## config.mk

```make
export PLATFORM = ihp-sg13g2
export DESIGN_NAME = bayer_stream_gen
export DESIGN_NICKNAME = d
export VERILOG_FILES = /design/src/rtl/bayer_stream_gen.sv
export SDC_FILE = /design/constraint.sdc
export NUM_CORES = 1
export LEC_CHECK = 0
export ABC_AREA = 0
export ABC_CLOCK_PERIOD_IN_PS = 1500
export BUFFER_PORTS_ARGS = -buffer_cell sg13g2_buf_2
export CORE_ASPECT_RATIO = 1.1
export CORE_MARGIN = 24
export CORE_UTILIZATION = 35
export CTS_CLUSTER_DIAMETER = 30
export CTS_CLUSTER_SIZE = 6
export DETAILED_ROUTE_END_ITERATION = 12
export PLACE_DENSITY = 0.64
export SYNTH_ARGS = -nofsm -noshare
export SYNTH_HDL_FRONTEND = slang
export SYNTH_SLANG_ARGS = --single-unit
```

## constraint.sdc

```tcl
create_clock -name clk -period 1.5 [get_ports clk]
set_input_delay 0.3 -clock clk [delete_from_list [all_inputs] [get_ports clk]]
set_output_delay 0.3 -clock clk [all_outputs]
set_load 0.01 [all_outputs]
```

## src/rtl/bayer_stream_gen.sv

```systemverilog
`default_nettype none
// +--------------------------------------------------------------------------+
// | Module   : bayer_stream_gen                                              |
// | Purpose  : Converts an RGB pixel stream into a raw Bayer sample stream   |
// |            with a selectable CFA order. Frames start with a lead-in,     |
// |            every row (active or flush) is followed by horizontal         |
// |            blanking, and zero-data flush rows are appended after the     |
// |            last active row so downstream pipelines drain on their own.   |
// | Revision : 1.0  initial release                                          |
// +--------------------------------------------------------------------------+
// | Ports                                                                    |
// |   clk        in   clock                                                  |
// |   reset      in   asynchronous active-low reset                          |
// |   iStart     in   start-of-frame request (honoured only when idle)       |
// |   iValid     in   input pixel valid                                      |
// |   iR/iG/iB   in   colour samples, DATA_W bits each                       |
// |   iPattern   in   runtime CFA order (only with BAYER_RUNTIME_PATTERN_EN) |
// |   oReady     out  pixel accepted this cycle when iValid is also high     |
// |   oNewFrame  out  one-cycle frame-start pulse                            |
// |   oValid     out  oData / oRow / oCol valid                              |
// |   oData      out  raw Bayer sample                                       |
// |   oRow/oCol  out  position of the current sample                         |
// |   oBusy      out  frame in progress                                      |
// |   oDone      out  one-cycle end-of-frame pulse                           |
// | Build option                                                             |
// |   BAYER_RUNTIME_PATTERN_EN : adds iPattern, latched at frame start;      |
// |                              PATTERN becomes its reset value.            |
// | CFA order : 0=GBRG 1=GRBG 2=RGGB 3=BGGR                                  |
// +--------------------------------------------------------------------------+
module bayer_stream_gen #(
   parameter int WIDTH      = 320,
   parameter int HEIGHT     = 240,
   parameter int DATA_W     = 8,
   parameter int SOF_LEAD   = 32,
   parameter int HBLANK     = 16,
   parameter int FLUSH_ROWS = 2,
   parameter int PATTERN    = 0,
   localparam int ROW_W = ($clog2(HEIGHT + FLUSH_ROWS) > 0) ? $clog2(HEIGHT + FLUSH_ROWS) : 1,
   localparam int COL_W = ($clog2(WIDTH) > 0) ? $clog2(WIDTH) : 1
) (
   input  logic              clk,
   input  logic              reset,
   input  logic              iStart,
   input  logic              iValid,
   input  logic [DATA_W-1:0] iR,
   input  logic [DATA_W-1:0] iG,
   input  logic [DATA_W-1:0] iB,
`ifdef BAYER_RUNTIME_PATTERN_EN
   input  logic [1:0]        iPattern,
`endif
   output logic              oReady,
   output logic              oNewFrame,
   output logic              oValid,
   output logic [DATA_W-1:0] oData,
   output logic [ROW_W-1:0]  oRow,
   output logic [COL_W-1:0]  oCol,
   output logic              oBusy,
   output logic              oDone
);

   // Internal row counter must be able to hold HEIGHT+FLUSH_ROWS (end marker).
   localparam int ROWC_W = $clog2(HEIGHT + FLUSH_ROWS + 1);
   localparam int LEAD_W = ($clog2(SOF_LEAD + 1) > 0) ? $clog2(SOF_LEAD + 1) : 1;
   localparam int BLK_W  = ($clog2(HBLANK + 1) > 0) ? $clog2(HBLANK + 1) : 1;

   localparam logic [COL_W-1:0]  COL_LAST  = COL_W'(WIDTH - 1);
   localparam logic [LEAD_W-1:0] LEAD_LAST = LEAD_W'(SOF_LEAD - 1);
   localparam logic [BLK_W-1:0]  BLK_LAST  = BLK_W'((HBLANK > 0) ? HBLANK - 1 : 0);
   localparam logic [ROWC_W-1:0] ROW_ACT   = ROWC_W'(HEIGHT);
   localparam logic [ROWC_W-1:0] ROW_END   = ROWC_W'(HEIGHT + FLUSH_ROWS);

   typedef enum logic [2:0] {
      S_IDLE   = 3'd0,
      S_LEAD   = 3'd1,
      S_ACTIVE = 3'd2,
      S_HBLANK = 3'd3,
      S_FLUSH  = 3'd4,
      S_DONE   = 3'd5
   } state_t;

   state_t              state_q, state_d;
   logic [LEAD_W-1:0]   lead_q, lead_d;
   logic [BLK_W-1:0]    blank_q, blank_d;
   logic [ROWC_W-1:0]   row_q, row_d;
   logic [COL_W-1:0]    col_q, col_d;

   logic                ready_q, ready_d;
   logic                newframe_q, newframe_d;
   logic                valid_q, valid_d;
   logic [DATA_W-1:0]   data_q, data_d;
   logic [ROW_W-1:0]    orow_q, orow_d;
   logic [COL_W-1:0]    ocol_q, ocol_d;
   logic                busy_q, busy_d;
   logic                done_q, done_d;

   logic [1:0]          pattern;
   logic                xfer;
   logic [ROWC_W-1:0]   row_inc;

   // ---------------------------------------------------------------------
   // CFA order source
   // ---------------------------------------------------------------------
`ifdef BAYER_RUNTIME_PATTERN_EN
   logic [1:0] pattern_q;

   // Latched on the IDLE->LEAD transition so mid-frame changes are ignored.
   always_ff @(posedge clk or negedge reset) begin
      if (!reset) begin
         pattern_q <= 2'(PATTERN);
      end else if (state_q == S_IDLE && iStart) begin
         pattern_q <= iPattern;
      end
   end

   assign pattern = pattern_q;
`else
   assign pattern = 2'(PATTERN);
`endif

   // ---------------------------------------------------------------------
   // Colour select: green sits where row and column parity differ for
   // RGGB/BGGR and where they match for GBRG/GRBG. Red shares the odd rows
   // for GBRG/BGGR and the even rows for GRBG/RGGB; blue takes the rest.
   // ---------------------------------------------------------------------
   logic              rc_diff, is_green, red_on_odd, is_red;
   logic [DATA_W-1:0] sample;

   always_comb begin
      rc_diff    = row_q[0] ^ col_q[0];
      is_green   = pattern[1] ? rc_diff : ~rc_diff;
      red_on_odd = (pattern == 2'd0) || (pattern == 2'd3);
      is_red     = red_on_odd ? row_q[0] : ~row_q[0];
      if (is_green) begin
         sample = iG;
      end else if (is_red) begin
         sample = iR;
      end else begin
         sample = iB;
      end
   end

   // State reached once a row's blanking has finished (or immediately at
   // the end of a row when there is no blanking).
   function automatic state_t after_blank(input logic [ROWC_W-1:0] r);
      if (r < ROW_ACT) begin
         return S_ACTIVE;
      end else if (r < ROW_END) begin
         return S_FLUSH;
      end else begin
         return S_DONE;
      end
   endfunction

   function automatic state_t after_row(input logic [ROWC_W-1:0] r);
      if (HBLANK > 0) begin
         return S_HBLANK;
      end else begin
         return after_blank(r);
      end
   endfunction

   assign row_inc = row_q + ROWC_W'(1);
   // ready_q is high exactly while the FSM sits in ACTIVE.
   assign xfer    = ready_q && iValid;

   // ---------------------------------------------------------------------
   // Next-state and output logic
   // ---------------------------------------------------------------------
   always_comb begin
      state_d    = state_q;
      lead_d     = lead_q;
      blank_d    = blank_q;
      row_d      = row_q;
      col_d      = col_q;
      newframe_d = 1'b0;
      valid_d    = 1'b0;
      data_d     = data_q;
      orow_d     = orow_q;
      ocol_d     = ocol_q;

      case (state_q)
         S_IDLE: begin
            if (iStart) begin
               state_d    = S_LEAD;
               lead_d     = '0;
               row_d      = '0;
               col_d      = '0;
               newframe_d = 1'b1;
            end
         end
         S_LEAD: begin
            if (lead_q == LEAD_LAST) begin
               state_d = S_ACTIVE;
               row_d   = '0;
               col_d   = '0;
            end else begin
               lead_d = lead_q + LEAD_W'(1);
            end
         end
         S_ACTIVE: begin
            if (xfer) begin
               valid_d = 1'b1;
               data_d  = sample;
               orow_d  = row_q[ROW_W-1:0];
               ocol_d  = col_q;
               if (col_q == COL_LAST) begin
                  col_d   = '0;
                  row_d   = row_inc;
                  blank_d = '0;
                  state_d = after_row(row_inc);
               end else begin
                  col_d = col_q + COL_W'(1);
               end
            end
         end
         S_HBLANK: begin
            if (blank_q == BLK_LAST) begin
               state_d = after_blank(row_q);
            end else begin
               blank_d = blank_q + BLK_W'(1);
            end
         end
         S_FLUSH: begin
            valid_d = 1'b1;
            data_d  = '0;
            orow_d  = row_q[ROW_W-1:0];
            ocol_d  = col_q;
            if (col_q == COL_LAST) begin
               col_d   = '0;
               row_d   = row_inc;
               blank_d = '0;
               state_d = after_row(row_inc);
            end else begin
               col_d = col_q + COL_W'(1);
            end
         end
         S_DONE: begin
            state_d = S_IDLE;
         end
         default: begin
            state_d = S_IDLE;
         end
      endcase

      // Status outputs are decoded from the next state so they line up with
      // the state they describe once registered.
      ready_d = (state_d == S_ACTIVE);
      busy_d  = (state_d == S_LEAD) || (state_d == S_ACTIVE) ||
                (state_d == S_HBLANK) || (state_d == S_FLUSH);
      done_d  = (state_d == S_DONE);
   end

   // ---------------------------------------------------------------------
   // Registers
   // ---------------------------------------------------------------------
   always_ff @(posedge clk or negedge reset) begin
      if (!reset) begin
         state_q    <= S_IDLE;
         lead_q     <= '0;
         blank_q    <= '0;
         row_q      <= '0;
         col_q      <= '0;
         ready_q    <= 1'b0;
         newframe_q <= 1'b0;
         valid_q    <= 1'b0;
         data_q     <= '0;
         orow_q     <= '0;
         ocol_q     <= '0;
         busy_q     <= 1'b0;
         done_q     <= 1'b0;
      end else begin
         state_q    <= state_d;
         lead_q     <= lead_d;
         blank_q    <= blank_d;
         row_q      <= row_d;
         col_q      <= col_d;
         ready_q    <= ready_d;
         newframe_q <= newframe_d;
         valid_q    <= valid_d;
         data_q     <= data_d;
         orow_q     <= orow_d;
         ocol_q     <= ocol_d;
         busy_q     <= busy_d;
         done_q     <= done_d;
      end
   end

   assign oReady    = ready_q;
   assign oNewFrame = newframe_q;
   assign oValid    = valid_q;
   assign oData     = data_q;
   assign oRow      = orow_q;
   assign oCol      = ocol_q;
   assign oBusy     = busy_q;
   assign oDone     = done_q;

endmodule
`default_nettype wire

```

## ihp-sg13g2_excerpts/config.mk

```make
# Excerpt of ihp-sg13g2/config.mk
# The design's config.mk overrides what is set with ?=.
export DONT_USE_CELLS += \
sg13g2_lgcp_1 \
sg13g2_sighold \
sg13g2_slgcp_1 \
sg13g2_dfrbp_2
export IO_PLACER_V ?= Metal2
export IO_PLACER_H ?= Metal3
export CORE_MARGIN ?= 17.5
export PLACE_DENSITY ?= 0.65
export MIN_ROUTING_LAYER    ?= Metal2
export MAX_ROUTING_LAYER    ?= Metal5
```

## ihp-sg13g2_excerpts/tech.lef

```lef
# Excerpt of ihp-sg13g2/lef/sg13g2_tech.lef
LAYER Metal1
  TYPE ROUTING ;
  DIRECTION HORIZONTAL ;
  PITCH 0.42 ;
  WIDTH 0.16 ;
END Metal1
LAYER Metal2
  TYPE ROUTING ;
  DIRECTION VERTICAL ;
  PITCH 0.48 ;
  WIDTH 0.20 ;
END Metal2
LAYER Metal3
  TYPE ROUTING ;
  DIRECTION HORIZONTAL ;
  PITCH 0.42 ;
  WIDTH 0.20 ;
END Metal3
LAYER Metal4
  TYPE ROUTING ;
  DIRECTION VERTICAL ;
  PITCH 0.48 ;
  WIDTH 0.20 ;
END Metal4
LAYER Metal5
  TYPE ROUTING ;
  DIRECTION HORIZONTAL ;
  PITCH 0.42 ;
  WIDTH 0.20 ;
END Metal5
# Excerpt of ihp-sg13g2/lef/sg13g2_stdcell.lef
SITE CoreSite
  CLASS CORE ;
  SIZE 0.48 BY 3.78 ;
END CoreSite
```

## ihp-sg13g2_excerpts/setRC.tcl

```tcl
# Excerpt of ihp-sg13g2/setRC.tcl
# kohm/um and pF/um, for estimates until the routed wires are extracted.
set_layer_rc -layer Metal2 -resistance 2.53519E-03 -capacitance 1.69121E-04
set_layer_rc -layer Metal3 -resistance 1.54329E-03 -capacitance 1.82832E-04
set_layer_rc -layer Metal4 -resistance 6.31424E-04 -capacitance 1.66454E-04
set_layer_rc -layer Metal5 -resistance 6.84051E-04 -capacitance 8.57431E-05
set_wire_rc -signal -resistance 2.07259E-03 -capacitance 1.73072E-04
set_wire_rc -clock -resistance 2.48603E-03 -capacitance 1.44812E-04
```

## ihp-sg13g2_excerpts/cells.lib

```liberty
/* Excerpt of the cell library that the flow read, with its values unchanged. It holds, for a
   selection of cell families, the type with the most total area after synthesis of run 1. Some
   cells of the worst setup path after synthesis of run 1 are included. Some of that path's arcs
   have their delay table, with only the index points near the path's slews and loads. Further
   tables are examples, with their first few index points only. Everything else is left out. */
/* ihp-sg13g2/lib/sg13g2_stdcell_typ_1p20V_25C.lib */
library (sg13g2_stdcell_typ_1p20V_25C) {
  delay_model : table_lookup;
  capacitive_load_unit (1,pf);
  leakage_power_unit : "1pW";
  time_unit : "1ns";
  voltage_unit : "1V";
  nom_temperature : 25;
  nom_voltage : 1.2;
  operating_conditions (sg13g2_stdcell_typ_1p20V_25C) {
    process : 1;
    temperature : 25;
    voltage : 1.2;
  }
  lu_table_template (TIMING_DELAY_7x7ds1) {
    variable_1 : input_net_transition;
    variable_2 : total_output_net_capacitance;
  }
  power_lut_template (passive_POWER_7x1ds1) {
    variable_1 : input_transition_time;
  }
  cell (sg13g2_a21oi_1) {
    area : 9.072;
    cell_leakage_power : 114.477;
    pin (Y) {
      direction : "output";
      function : "!((A1*A2)+B1)";
    }
    pin (A1) {
      direction : "input";
      capacitance : 0.00301392;
    }
    pin (A2) {
      direction : "input";
      capacitance : 0.00304949;
    }
    pin (B1) {
      direction : "input";
      capacitance : 0.00287829;
    }
  }
  cell (sg13g2_and3_1) {
    area : 12.7008;
    pin (X) {
      direction : "output";
      function : "(A*B*C)";
      timing () {
        related_pin : "C";
        timing_sense : positive_unate;
        timing_type : combinational;
        cell_rise (TIMING_DELAY_7x7ds1) {
          index_1 ("0.0186, 0.0966");
          index_2 ("0.001, 0.0234, 0.039");
          values ( \
            "0.102966, 0.178324, 0.22243", \
            "0.132, 0.208011, 0.252019" \
          );
        }
      }
    }
    pin (A) {
      direction : "input";
      capacitance : 0.00253572;
    }
    pin (B) {
      direction : "input";
      capacitance : 0.00251441;
    }
    pin (C) {
      direction : "input";
      capacitance : 0.00252248;
    }
  }
  cell (sg13g2_buf_2) {
    area : 9.072;
    pin (X) {
      direction : "output";
      function : "A";
      timing () {
        related_pin : "A";
        timing_sense : positive_unate;
        timing_type : combinational;
        cell_rise (TIMING_DELAY_7x7ds1) {
          index_1 ("0.0186, 0.0966");
          index_2 ("0.001, 0.0468");
          values ( \
            "0.0560683, 0.126202", \
            "0.0935084, 0.164723" \
          );
        }
      }
    }
    pin (A) {
      direction : "input";
      capacitance : 0.00261926;
    }
  }
  cell (sg13g2_dfrbpq_1) {
    area : 48.9888;
    cell_leakage_power : 510.516;
    pin (Q) {
      direction : "output";
      function : "IQ";
      timing () {
        related_pin : "CLK";
        timing_sense : non_unate;
        timing_type : rising_edge;
        cell_rise (TIMING_DELAY_7x7ds1) {
          index_1 ("0.0186, 0.0966, 0.174");
          index_2 ("0.001, 0.0234");
          values ( \
            "0.156312, 0.221556", \
            "0.193883, 0.259702", \
            "0.219552, 0.28525" \
          );
        }
      }
    }
    pin (CLK) {
      direction : "input";
      capacitance : 0.00276968;
      internal_power () {
        rise_power (passive_POWER_7x1ds1) {
          index_1 ("0.0186, 0.0966");
          values ( \
            "0.0110468, 0.0106605" \
          );
        }
      }
    }
    pin (D) {
      direction : "input";
      capacitance : 0.00141962;
    }
    pin (RESET_B) {
      direction : "input";
      capacitance : 0.00508666;
    }
    ff (IQ,IQN) {
      clear : "RESET_B'";
      clocked_on : "CLK";
      next_state : "D";
    }
  }
  cell (sg13g2_mux2_1) {
    area : 18.144;
    cell_leakage_power : 246.339;
    pin (X) {
      direction : "output";
      function : "(!S*A0)+(S*A1)";
      timing () {
        related_pin : "A0";
        timing_sense : positive_unate;
        timing_type : combinational;
        cell_rise (TIMING_DELAY_7x7ds1) {
          index_1 ("0.0186, 0.0966, 0.174");
          index_2 ("0.001, 0.0234");
          values ( \
            "0.0777625, 0.147273", \
            "0.112718, 0.182556", \
            "0.136505, 0.207222" \
          );
        }
      }
    }
    pin (A0) {
      direction : "input";
      capacitance : 0.00278055;
    }
    pin (A1) {
      direction : "input";
      capacitance : 0.00288461;
    }
    pin (S) {
      direction : "input";
      capacitance : 0.00505031;
    }
  }
  cell (sg13g2_nand2_1) {
    area : 7.2576;
    cell_leakage_power : 81.2456;
    pin (Y) {
      direction : "output";
      function : "!(A*B)";
    }
    pin (A) {
      direction : "input";
      capacitance : 0.00288593;
    }
    pin (B) {
      direction : "input";
      capacitance : 0.00297812;
    }
  }
  cell (sg13g2_o21ai_1) {
    area : 9.072;
    cell_leakage_power : 126.64;
    pin (Y) {
      direction : "output";
      function : "!((A1+A2)*B1)";
    }
    pin (A1) {
      direction : "input";
      capacitance : 0.00337155;
    }
    pin (A2) {
      direction : "input";
      capacitance : 0.0033406;
    }
    pin (B1) {
      direction : "input";
      capacitance : 0.00320963;
    }
  }
}
```

======== The excerpt's cells in the synthesized netlist of run 1 ========
instances and area
  cell                           number  total area (sq um)
  dfrbpq_1                       61      2988.3
  mux2_1                         28      508.0
  o21ai_1                        47      426.4
  nand2_1                        32      232.2
  a21oi_1                        15      136.1
  buf_2                          5       45.4
  and3_1                         3       38.1
  types not in the excerpt (24)  139     1373.4
  all cells                      330     5747.9

======== Slew, load and delay along the worst setup path after synthesis of run 1 ========
OpenSTA, ideal clock, no wires.
launch
  path kind ............................... register -> register
  launch clock arrival .................... 0.0000 ns
arcs
  cell      arc       edge in and out  slew at the input (ns)  fanout  load (pF)  arc delay (ns)  output arrival (ns)
  dfrbpq_1  CLK -> Q  rise -> rise     0.0000                  5       0.0159     0.1907          0.1907
  and4_1    C -> X    rise -> rise     0.0744                  1       0.0039     0.1666          0.3573
  buf_4     A -> X    rise -> rise     0.0424                  8       0.0240     0.1025          0.4598
  and4_1    B -> X    rise -> rise     0.0418                  1       0.0027     0.1425          0.6024
  buf_2     A -> X    rise -> rise     0.0381                  8       0.0242     0.1010          0.7034
  and3_1    C -> X    rise -> rise     0.0606                  3       0.0087     0.1446          0.8480
  and3_1    C -> X    rise -> rise     0.0578                  1       0.0028     0.1237          0.9717
  mux2_1    A0 -> X   rise -> rise     0.0328                  1       0.0014     0.0854          1.0571
end of the path
  arrival ................................. 1.0571 ns
  data required time ...................... 1.3817 ns
  setup slack ............................. 0.3246 ns

==> qor.yml, run 1 <==
status: "finished, violations left"
violations: "max-fanout violations"
worstPathRequired_ps: 1710
grt_first_pass_wirelength_um: 17200
route.detailed.drc: 0
cts_hold_buf: 0
crit_arrival_ps: 1590
syn-num-nets: 358
clock_latency_ps: 330
num_rows: 34
cts_setup_buffers: 0
ys_warn_count: 1
relSlewSlack_pct: 89.0
die_w_um: 170
grt_max_degree: 17
fmax_mhz: 727
fin_skew_ps: 3.98
post_synth_num_cell_types: 31
rsz0062_at_grt: "no"
ys_seq_area_share_pct: 52.0
cts_max_path_buffers: 2
p_clk_share_pct: 27.7
min_path_type: "in -> reg"
grt_pass1_vias: 2714
fill_cells: 979
drt-initial-drc-count: 165
numPortBuffers: 57
path_clk_slew_ps: 30
dp.cells: 405
final_common_cell: "buf_2"
diodes: 0
path_class: "reg -> reg"
avgSynthCellArea_um2: 17.4
drive_gt1_share_pct: 19.5
cts_resized: 0
cts_tree: "done"
setup_violations: 0
drv_slew: 0
critPathSlowestCell: "dfrbpq_1"
htree_levels: 4
drv_fanout: 1
syn_to_final_growth_pct: 17.1
first_pass_iters: 5
maxCapViolCount: 0
seqPwrFrac_pct: 58.5
p_sw_share_pct: 20.8
cts-root-buf: "buf_4"
critPathMaxFanout: 8
comb_power_share_pct: 13.8
p_total_mw: 4.56
syn_area_mm2: 0.00575
ant_nets: 0
initial_core_util_pct: 36.7
syn_inst: 330
fin_nets: 452
vias: 2597
final_cell_count_no_fill: 425
viasPerCell: 6.11
startpoint_type: "register"
timing.hold.ws_ps: 166
slowest_delay_ps: 240
wl_per_cell_um: 25.5
cts-buffers-inserted: 17
clock_sinks: 61
wirelength_um: 10800
fin_tns_setup_ps: 0
crit_chain: "nor2b_1 > nand3_1 > and2_1 > buf_1 > nor2_1 > mux2_1"
grt.overflow.total: 0
gp_congestion: 0.511
dpl.hpwl_um: 8430
die_y_um: 182
worstMarginPinSlew_ps: 276
synth-seq-cells: 61
grtUsageTotal_pct: 4.92
coreArea_mm2: 0.0157
post-route-period-util_pct: 91.7
dieArea_mm2: 0.0310
p_leak_nw: 589
p_sw_mw: 0.946
p_per_area_mw_per_mm2: 677
io_pins: 58
hold_viol_final: 0
antenna_found_initial: 0
worst_setup_path_end_kind: "register"
final_cell_mix: "buf_2 (63), dfrbpq_1 (61), o21ai_1 (47)"
ir_worst_vdd_uv: 11900
power.internal_mw: 3.61
nWellTaps: 0
period_minus_slack_ps: 1380
[cells by family (layout without fill, tap and decap cells)]
| logic type | Yosys count | after routing | share of synthesized area, % |
|---|---|---|---|
| buffers and inverters | 31 | 126 | 5.30 |
| xor gates and xnor gates | 3 | 3 | 0.758 |
| and+or+nand+nor | 134 | 134 | 21.0 |
| DFF | 61 | 61 | 52.0 |
| muxes | 28 | 28 | 8.84 |
| AOI/OAI and AO/OA | 73 | 73 | 12.2 |
[cells in the mapped netlist]
cell type	instances	share of area (%)
dfrbpq_1	61	52
o21ai_1	47	7.4
nand2_1	32	4.0
mux2_1	28	8.8
nand3_1	23	3.6
nand2b_1	17	2.7
a21oi_1	15	2.4
inv_1	12	1.1
and2_1	11	1.7
nand4_1	10	1.9
nor2_1	10	1.3
a21o_1	9	2.0
buf_1	7	0.88
nor3_1	7	1.1
or2_1	6	0.95
buf_2	5	0.79
nor2b_1	5	0.79
and3_1	3	0.66
and4_1	3	0.76
buf_4	3	0.76
nor4_1	3	0.57
a22oi_1	2	0.38
buf_8	2	0.82
xor2_1	2	0.51
buf_16	1	0.79
inv_2	1	0.13
nand2_2	1	0.19
nand3b_1	1	0.22
or3_1	1	0.22
or4_1	1	0.25
xnor2_1	1	0.25
[metal layers]
layer   share of wire [%]  routed length, µm  vias to the layer above  track usage, %
Metal1                  -                  -                     1393               -
Metal3                 45               4870                       27            7.93
Metal5              0.046                  5                        -               0
Metal4                1.1                119                        2               0
Metal2                 54               5830                     1175            12.2
[worst paths after layout]
check                           start  slack [ps]  cells after the start    endpoint
setup / recovery           state_q[1]         120                      6    col_q[1]
hold / removal                 iStart         170                      3   oNewFrame
setup reg to reg           state_q[1]         120                      6    col_q[1]
hold reg to reg            blank_q[4]         280                      2  blank_q[4]
max in group asynchronous       reset         850                      3  blank_q[0]
min in group asynchronous       reset         200                      1     oRow[0]
[power by group through the flow]
stage / registers (mW) / logic [mW] / clock network, mW
2_1_floorplan: 2.68 / 0.556 / 0
3_3_place_gp: 2.68 / 0.611 / 0
3_5_place_dp: 2.69 / 0.626 / 0
4_1_cts: 2.66 / 0.631 / 1.28
5_1_grt: 2.69 / 0.707 / 1.35
6_report: 2.66 / 0.629 / 1.26
[registers in the layout (all words and copies together), names as in the netlist]
name       count
oCol           9
oNewFrame      1
oDone          1
oValid         1
oData          8
lead_q         6
oReady         1
oRow           8
row_q          8
col_q          9
oBusy          1
blank_q        5
state_q        3
[critical path, delay by kind of cell, from the launching register on]
kind	cells	cell delay, ps
mux	1	130
flops	1	240
buf+inv	1	200
simple gates	4	680
[layout make-up]
| type | count | area, µm² | area share [%] |
|---|---|---|---|
| flip-flops and latches | 61 | 2990 | 44.4 |
| multi-input cells | 238 | 2450 | 36.5 |
| repair buffers | 93 | 806 | 12.0 |
| clock buffers | 17 | 392 | 5.82 |
| inverters | 13 | 72.6 | 1.08 |
| clock inverters | 3 | 16.3 | 0.243 |
[metrics by stage]
| step | utilization (%) | setup slack (ps) | area (µm²) |
|---|---|---|---|
| after global routing | 42.9 | 10.8 | 6730 |
| final | 42.9 | 125 | 6730 |
| after floorplan | - | 325 | 5750 |
| after global placement | 40.3 | 143 | 6320 |
| after CTS | 42.9 | 134 | 6730 |
| after detailed placement | 40.3 | 99.8 | 6320 |
(Power assumes the default switching activity.)
==> run 2, diff against run 1 <==
- ABC_CLOCK_PERIOD_IN_PS: 1500 -> 1200
- PLACE_DENSITY: 0.64 -> 0.66
- clock period: 1.5 -> 1.2 ns (I/O delays scaled with it)
==> run 2 against run 1 <==
- the run still ends with max-fanout violations unresolved
- die area unchanged
- critical path depth is the same
- via count increased by 3.7%
- sequential cell count unchanged
- clock skew about the same
- cell count rose by 6.8%
- total power grew 27%
- count of clock-buffer cells in the layout unchanged
- critical endpoint is now row_q[2]
==> qor.yml, run 2 (synthesis results as in run 1) <==
path_class: "reg -> reg"
first_pass_iters: 4
fin_tns_setup_ps: 0
fmax_mhz: 879
clock_sinks: 61
cts_max_path_buffers: 2
grt_max_degree: 17
grtUsageTotal_pct: 5.14
p_per_area_mw_per_mm2: 822
metal2_length_um: 6160
p_leak_nw: 573
drt-initial-drc-count: 114
dpl_cell_area_mm2: 0.00654
wl_per_cell_um: 24.9
fin_nets: 481
cts-buffers-inserted: 17
violations: "max-fanout violations"
grt.overflow.total: 0
die_y_um: 182
fill_cells: 978
metal3_wirelength_um: 5010
drv_fanout: 1
gp_congestion: 0.500
period_minus_slack_ps: 1140
viasPerCell: 5.93
antenna_found_initial: 0
critPathMaxFanout: 8
path_common_cell: "o21ai_1"
min_path_type: "in -> reg"
setup_violations: 0
dpl.hpwl_um: 8880
startpoint_type: "register"
diodes: 0
drv_slew: 0
path_clk_slew_ps: 30
final_cell_mix: "buf_2 (63), dfrbpq_1 (56), buf_1 (54)"
relSlewSlack_pct: 90.0
status: "finished, violations left"
num_rows: 34
cts-root-buf: "buf_4"
wirelength_um: 11300
crit_chain: "or2_1 > or4_1 > o21ai_1 > buf_4 > o21ai_1 > mux2_1"
fin_skew_ps: 4.07
maxCapViolCount: 0
post-route-period-util_pct: 94.8
slowest_delay_ps: 210
nWellTaps: 0
drive_gt1_share_pct: 22.0
ant_nets: 0
vias: 2694
cts_hold_buf: 0
route.detailed.drc: 0
preCtsSetupSlack_ps: 14.9
hold_viol_final: 0
dieArea_mm2: 0.0310
utilization_pct: 44.8
coreArea_mm2: 0.0157
final_area_mm2: 0.00703
ir_worst_vdd_uv: 9460
grt_first_pass_wirelength_um: 18200
setup_ws_ps: 62.1
grt_pass1_vias: 2875
worstMarginPinSlew_ps: 250
syn_to_final_growth_pct: 22.3
dr_wl_metal4_um: 141
final_common_cell: "buf_2"
htree_levels: 4
crit_arrival_ps: 1350
rsz0062_at_grt: "yes"
numPortBuffers: 57
worst_setup_path_end_kind: "register"
initial_core_util_pct: 36.7
clock_latency_ps: 330
cts_tree: "done"
critPathSlowestCell: "dfrbpq_2"
p_total_mw: 5.78
worstPathRequired_ps: 1410
io_pins: 58
die_w_um: 170
[run 2: path summary, 6_finish.rpt]
| check | slack [ps] | depth (start not counted) | from | to |
|---|---|---|---|---|
| worst max-delay path | 60 | 6 | state_q[2] | row_q[2] |
| worst min-delay path | 100 | 3 | iStart | oNewFrame |
| worst max register to register | 60 | 6 | state_q[2] | row_q[2] |
| worst min register to register | 280 | 1 | lead_q[4] | lead_q[4] |
| max in group asynchronous | 730 | 2 | reset | lead_q[2] |
| min in group asynchronous | 160 | 1 | reset | oRow[1] |
[run 2: repair_timing]
item                       in CTS  in global routing
setup endpoints to repair       0                 38
setup buffers                   0                  2
gates resized for setup         0                 17
[run 2: layout make-up]
cell class	instances	area, µm²	share of cell area [%]
Sequential cell	61	3000	42.7
Multi-Input combinational cell	238	2490	35.5
Timing Repair Buffer	122	1050	15.0
Clock buffer	17	392	5.58
Inverter	13	72.6	1.03
Clock inverter	3	16.3	0.232
[run 2: power by group]
group / switching [mW] / internal (mW) / total [mW]
Sequential: 0.138 / 3.16 / 3.30
Clock: 0.556 / 1.01 / 1.57
Combinational: 0.503 / 0.411 / 0.914
[run 2: worst max-delay path: cells and delay by family (launching register included)]
kind / cells / cell delay (ps)
flops: 1 / 210
compound gates: 2 / 160
buf+inv: 1 / 190
simple gates: 2 / 340
mux: 1 / 130
[run 2: layer usage]
| layer | vias up | GRT usage [%] | share of wire (%) |
|---|---|---|---|
| Metal5 | - | 0 | 0 |
| Metal4 | 0 | 0 | 1.2 |
| Metal3 | 30 | 8.56 | 44 |
| Metal2 | 1209 | 12.4 | 54 |
| Metal1 | 1455 | - | - |
[run 2: stage by stage]
stage / hold slack, ps / cells
global route: 107 / 454
finish: 104 / 454
detailed placement: 274 / 432
CTS: 90.2 / 452
global placement: 273 / 432
floorplan: 257 / 330
==> run 3, diff against run 2 <==
==> constraint.sdc (replaced) <==
create_clock -name clk -period 1.2 [get_ports clk]
set_input_delay 0.12 -clock clk [delete_from_list [all_inputs] [get_ports clk]]
set_output_delay 0.12 -clock clk [all_outputs]
set_load 0.01 [all_outputs]
==> run 3 against run 2 <==
- the flow still finishes with violations (max-fanout violations)
- largest power group unchanged
- largest cell class unchanged
- sequential share of layout area up 0.077 points
- global-route usage about the same
- clock power hardly changed
- via count increased by 1.3%
- cell count is 0.22% lower
- sequential cell count did not move
==> qor.yml, run 3 (synthesis results as in run 1) <==
nWellTaps: 0
dpl.hpwl_um: 8840
dp.cells: 426
metal2_length_um: 6440
fin_nets: 480
viasPerCell: 6.02
critPathMaxFanout: 8
htree_levels: 4
final_cell_mix: "buf_2 (66), dfrbpq_1 (56), buf_1 (50)"
drv_slew: 0
ant_nets: 0
final_cell_count_no_fill: 453
timing.hold.ws_ps: 47.9
setup_violations: 0
cts-buffers-inserted: 17
period_minus_slack_ps: 1150
cts-root-buf: "buf_4"
cts_tree: "done"
diodes: 0
violations: "max-fanout violations"
final_area_mm2: 0.00701
drive_gt1_share_pct: 22.7
worst_setup_path_end_kind: "register"
worstPathRequired_ps: 1420
die_y_um: 182
vias: 2729
final_common_cell: "buf_2"
dieArea_mm2: 0.0310
p_total_mw: 5.82
p_per_area_mw_per_mm2: 829
worstMarginPinSlew_ps: 234
fmax_mhz: 869
drt-initial-drc-count: 104
crit_arrival_ps: 1370
antenna_found_initial: 0
clock_latency_ps: 340
wl_per_cell_um: 25.6
path_class: "reg -> reg"
post-route-period-util_pct: 95.9
route.detailed.drc: 0
first_pass_iters: 4
dr_wl_metal4_um: 163
startpoint_type: "register"
utilization_pct: 44.8
gp_congestion: 0.496
grt_first_pass_wirelength_um: 18000
num_rows: 34
dpl_cell_area_mm2: 0.00648
die_w_um: 170
coreArea_mm2: 0.0157
fin_skew_ps: 2.82
path_clk_slew_ps: 30
grt_pass1_vias: 2833
status: "finished, violations left"
metal3_wirelength_um: 5000
fill_cells: 960
p_leak_nw: 577
clock_sinks: 61
cts_max_path_buffers: 2
grtUsageTotal_pct: 5.17
maxCapViolCount: 0
io_pins: 58
hold_viol_final: 0
wirelength_um: 11600
ir_worst_vdd_uv: 9590
grt.overflow.total: 0
numPortBuffers: 57
initial_core_util_pct: 36.7
grt_max_degree: 17
relSlewSlack_pct: 90.7
min_path_type: "in -> async"
syn_to_final_growth_pct: 22.0
drv_fanout: 1
[run 3: cell count changes in the layout (fill, tap and decap cells not counted), sizes merged]
cell         delta
dlygate4sd3     +1
buf             -2
[run 3: final timing paths]
kind,end,from,slack [ps],cells past startpoint
min in group clk,oData[5],iG[5],90,5
max,row_q[2],lead_q[4],50,7
max in group asynchronous,col_q[1],reset,760,3
max reg2reg,row_q[2],lead_q[4],50,7
min,oCol[4],reset,50,1
min reg2reg,oCol[6],oCol[6],280,2
[run 3: through the flow]
stage	worst slack, ps	TNS, ps
after floorplan	24.6	0
after global placement	70.3	0
after detailed placement	-8.25	-10.6
after CTS	2.11	0
after global routing	-25.3	-70.1
final	49.5	0
[run 3: critical path, cell delays in order, from the launching register on]
cell      delay [ps]
dfrbpq_2         190
nand4_1          150
or4_1            220
o21ai_1           60
buf_2            120
buf_4            120
o21ai_1           60
mux2_1           120
[run 3: area by class of cell]
cell class / count / area, µm² / area share, %
Clock buffer: 17 / 392 / 5.59
Clock inverter: 3 / 16.3 / 0.233
Inverter: 13 / 72.6 / 1.03
Multi-Input combinational cell: 238 / 2490 / 35.5
Sequential cell: 61 / 3000 / 42.7
Timing Repair Buffer: 121 / 1050 / 14.9
[run 3: routing by layer]
| metal | part of all wire, % | global-route usage [%] | up-vias |
|---|---|---|---|
| Metal1 | - | - | 1450 |
| Metal2 | 55 | 12.8 | 1235 |
| Metal3 | 43 | 8.31 | 44 |
| Metal4 | 1.4 | 0 | 0 |
| Metal5 | 0 | 0 | - |
[run 3: where the power goes]
group,switching [mW],internal (mW)
sequential,0.138,3.16
clock,0.566,1.01
combinational,0.530,0.414
total,1.23,4.58
[run 3: timing repair]
item                       CTS  global route
gates cloned                 0             0
setup buffers                1             5
pin swaps                    1             7
hold endpoints to repair     1             0
gates resized for setup      0            18
hold buffers                 1             0
setup endpoints to repair    9            32
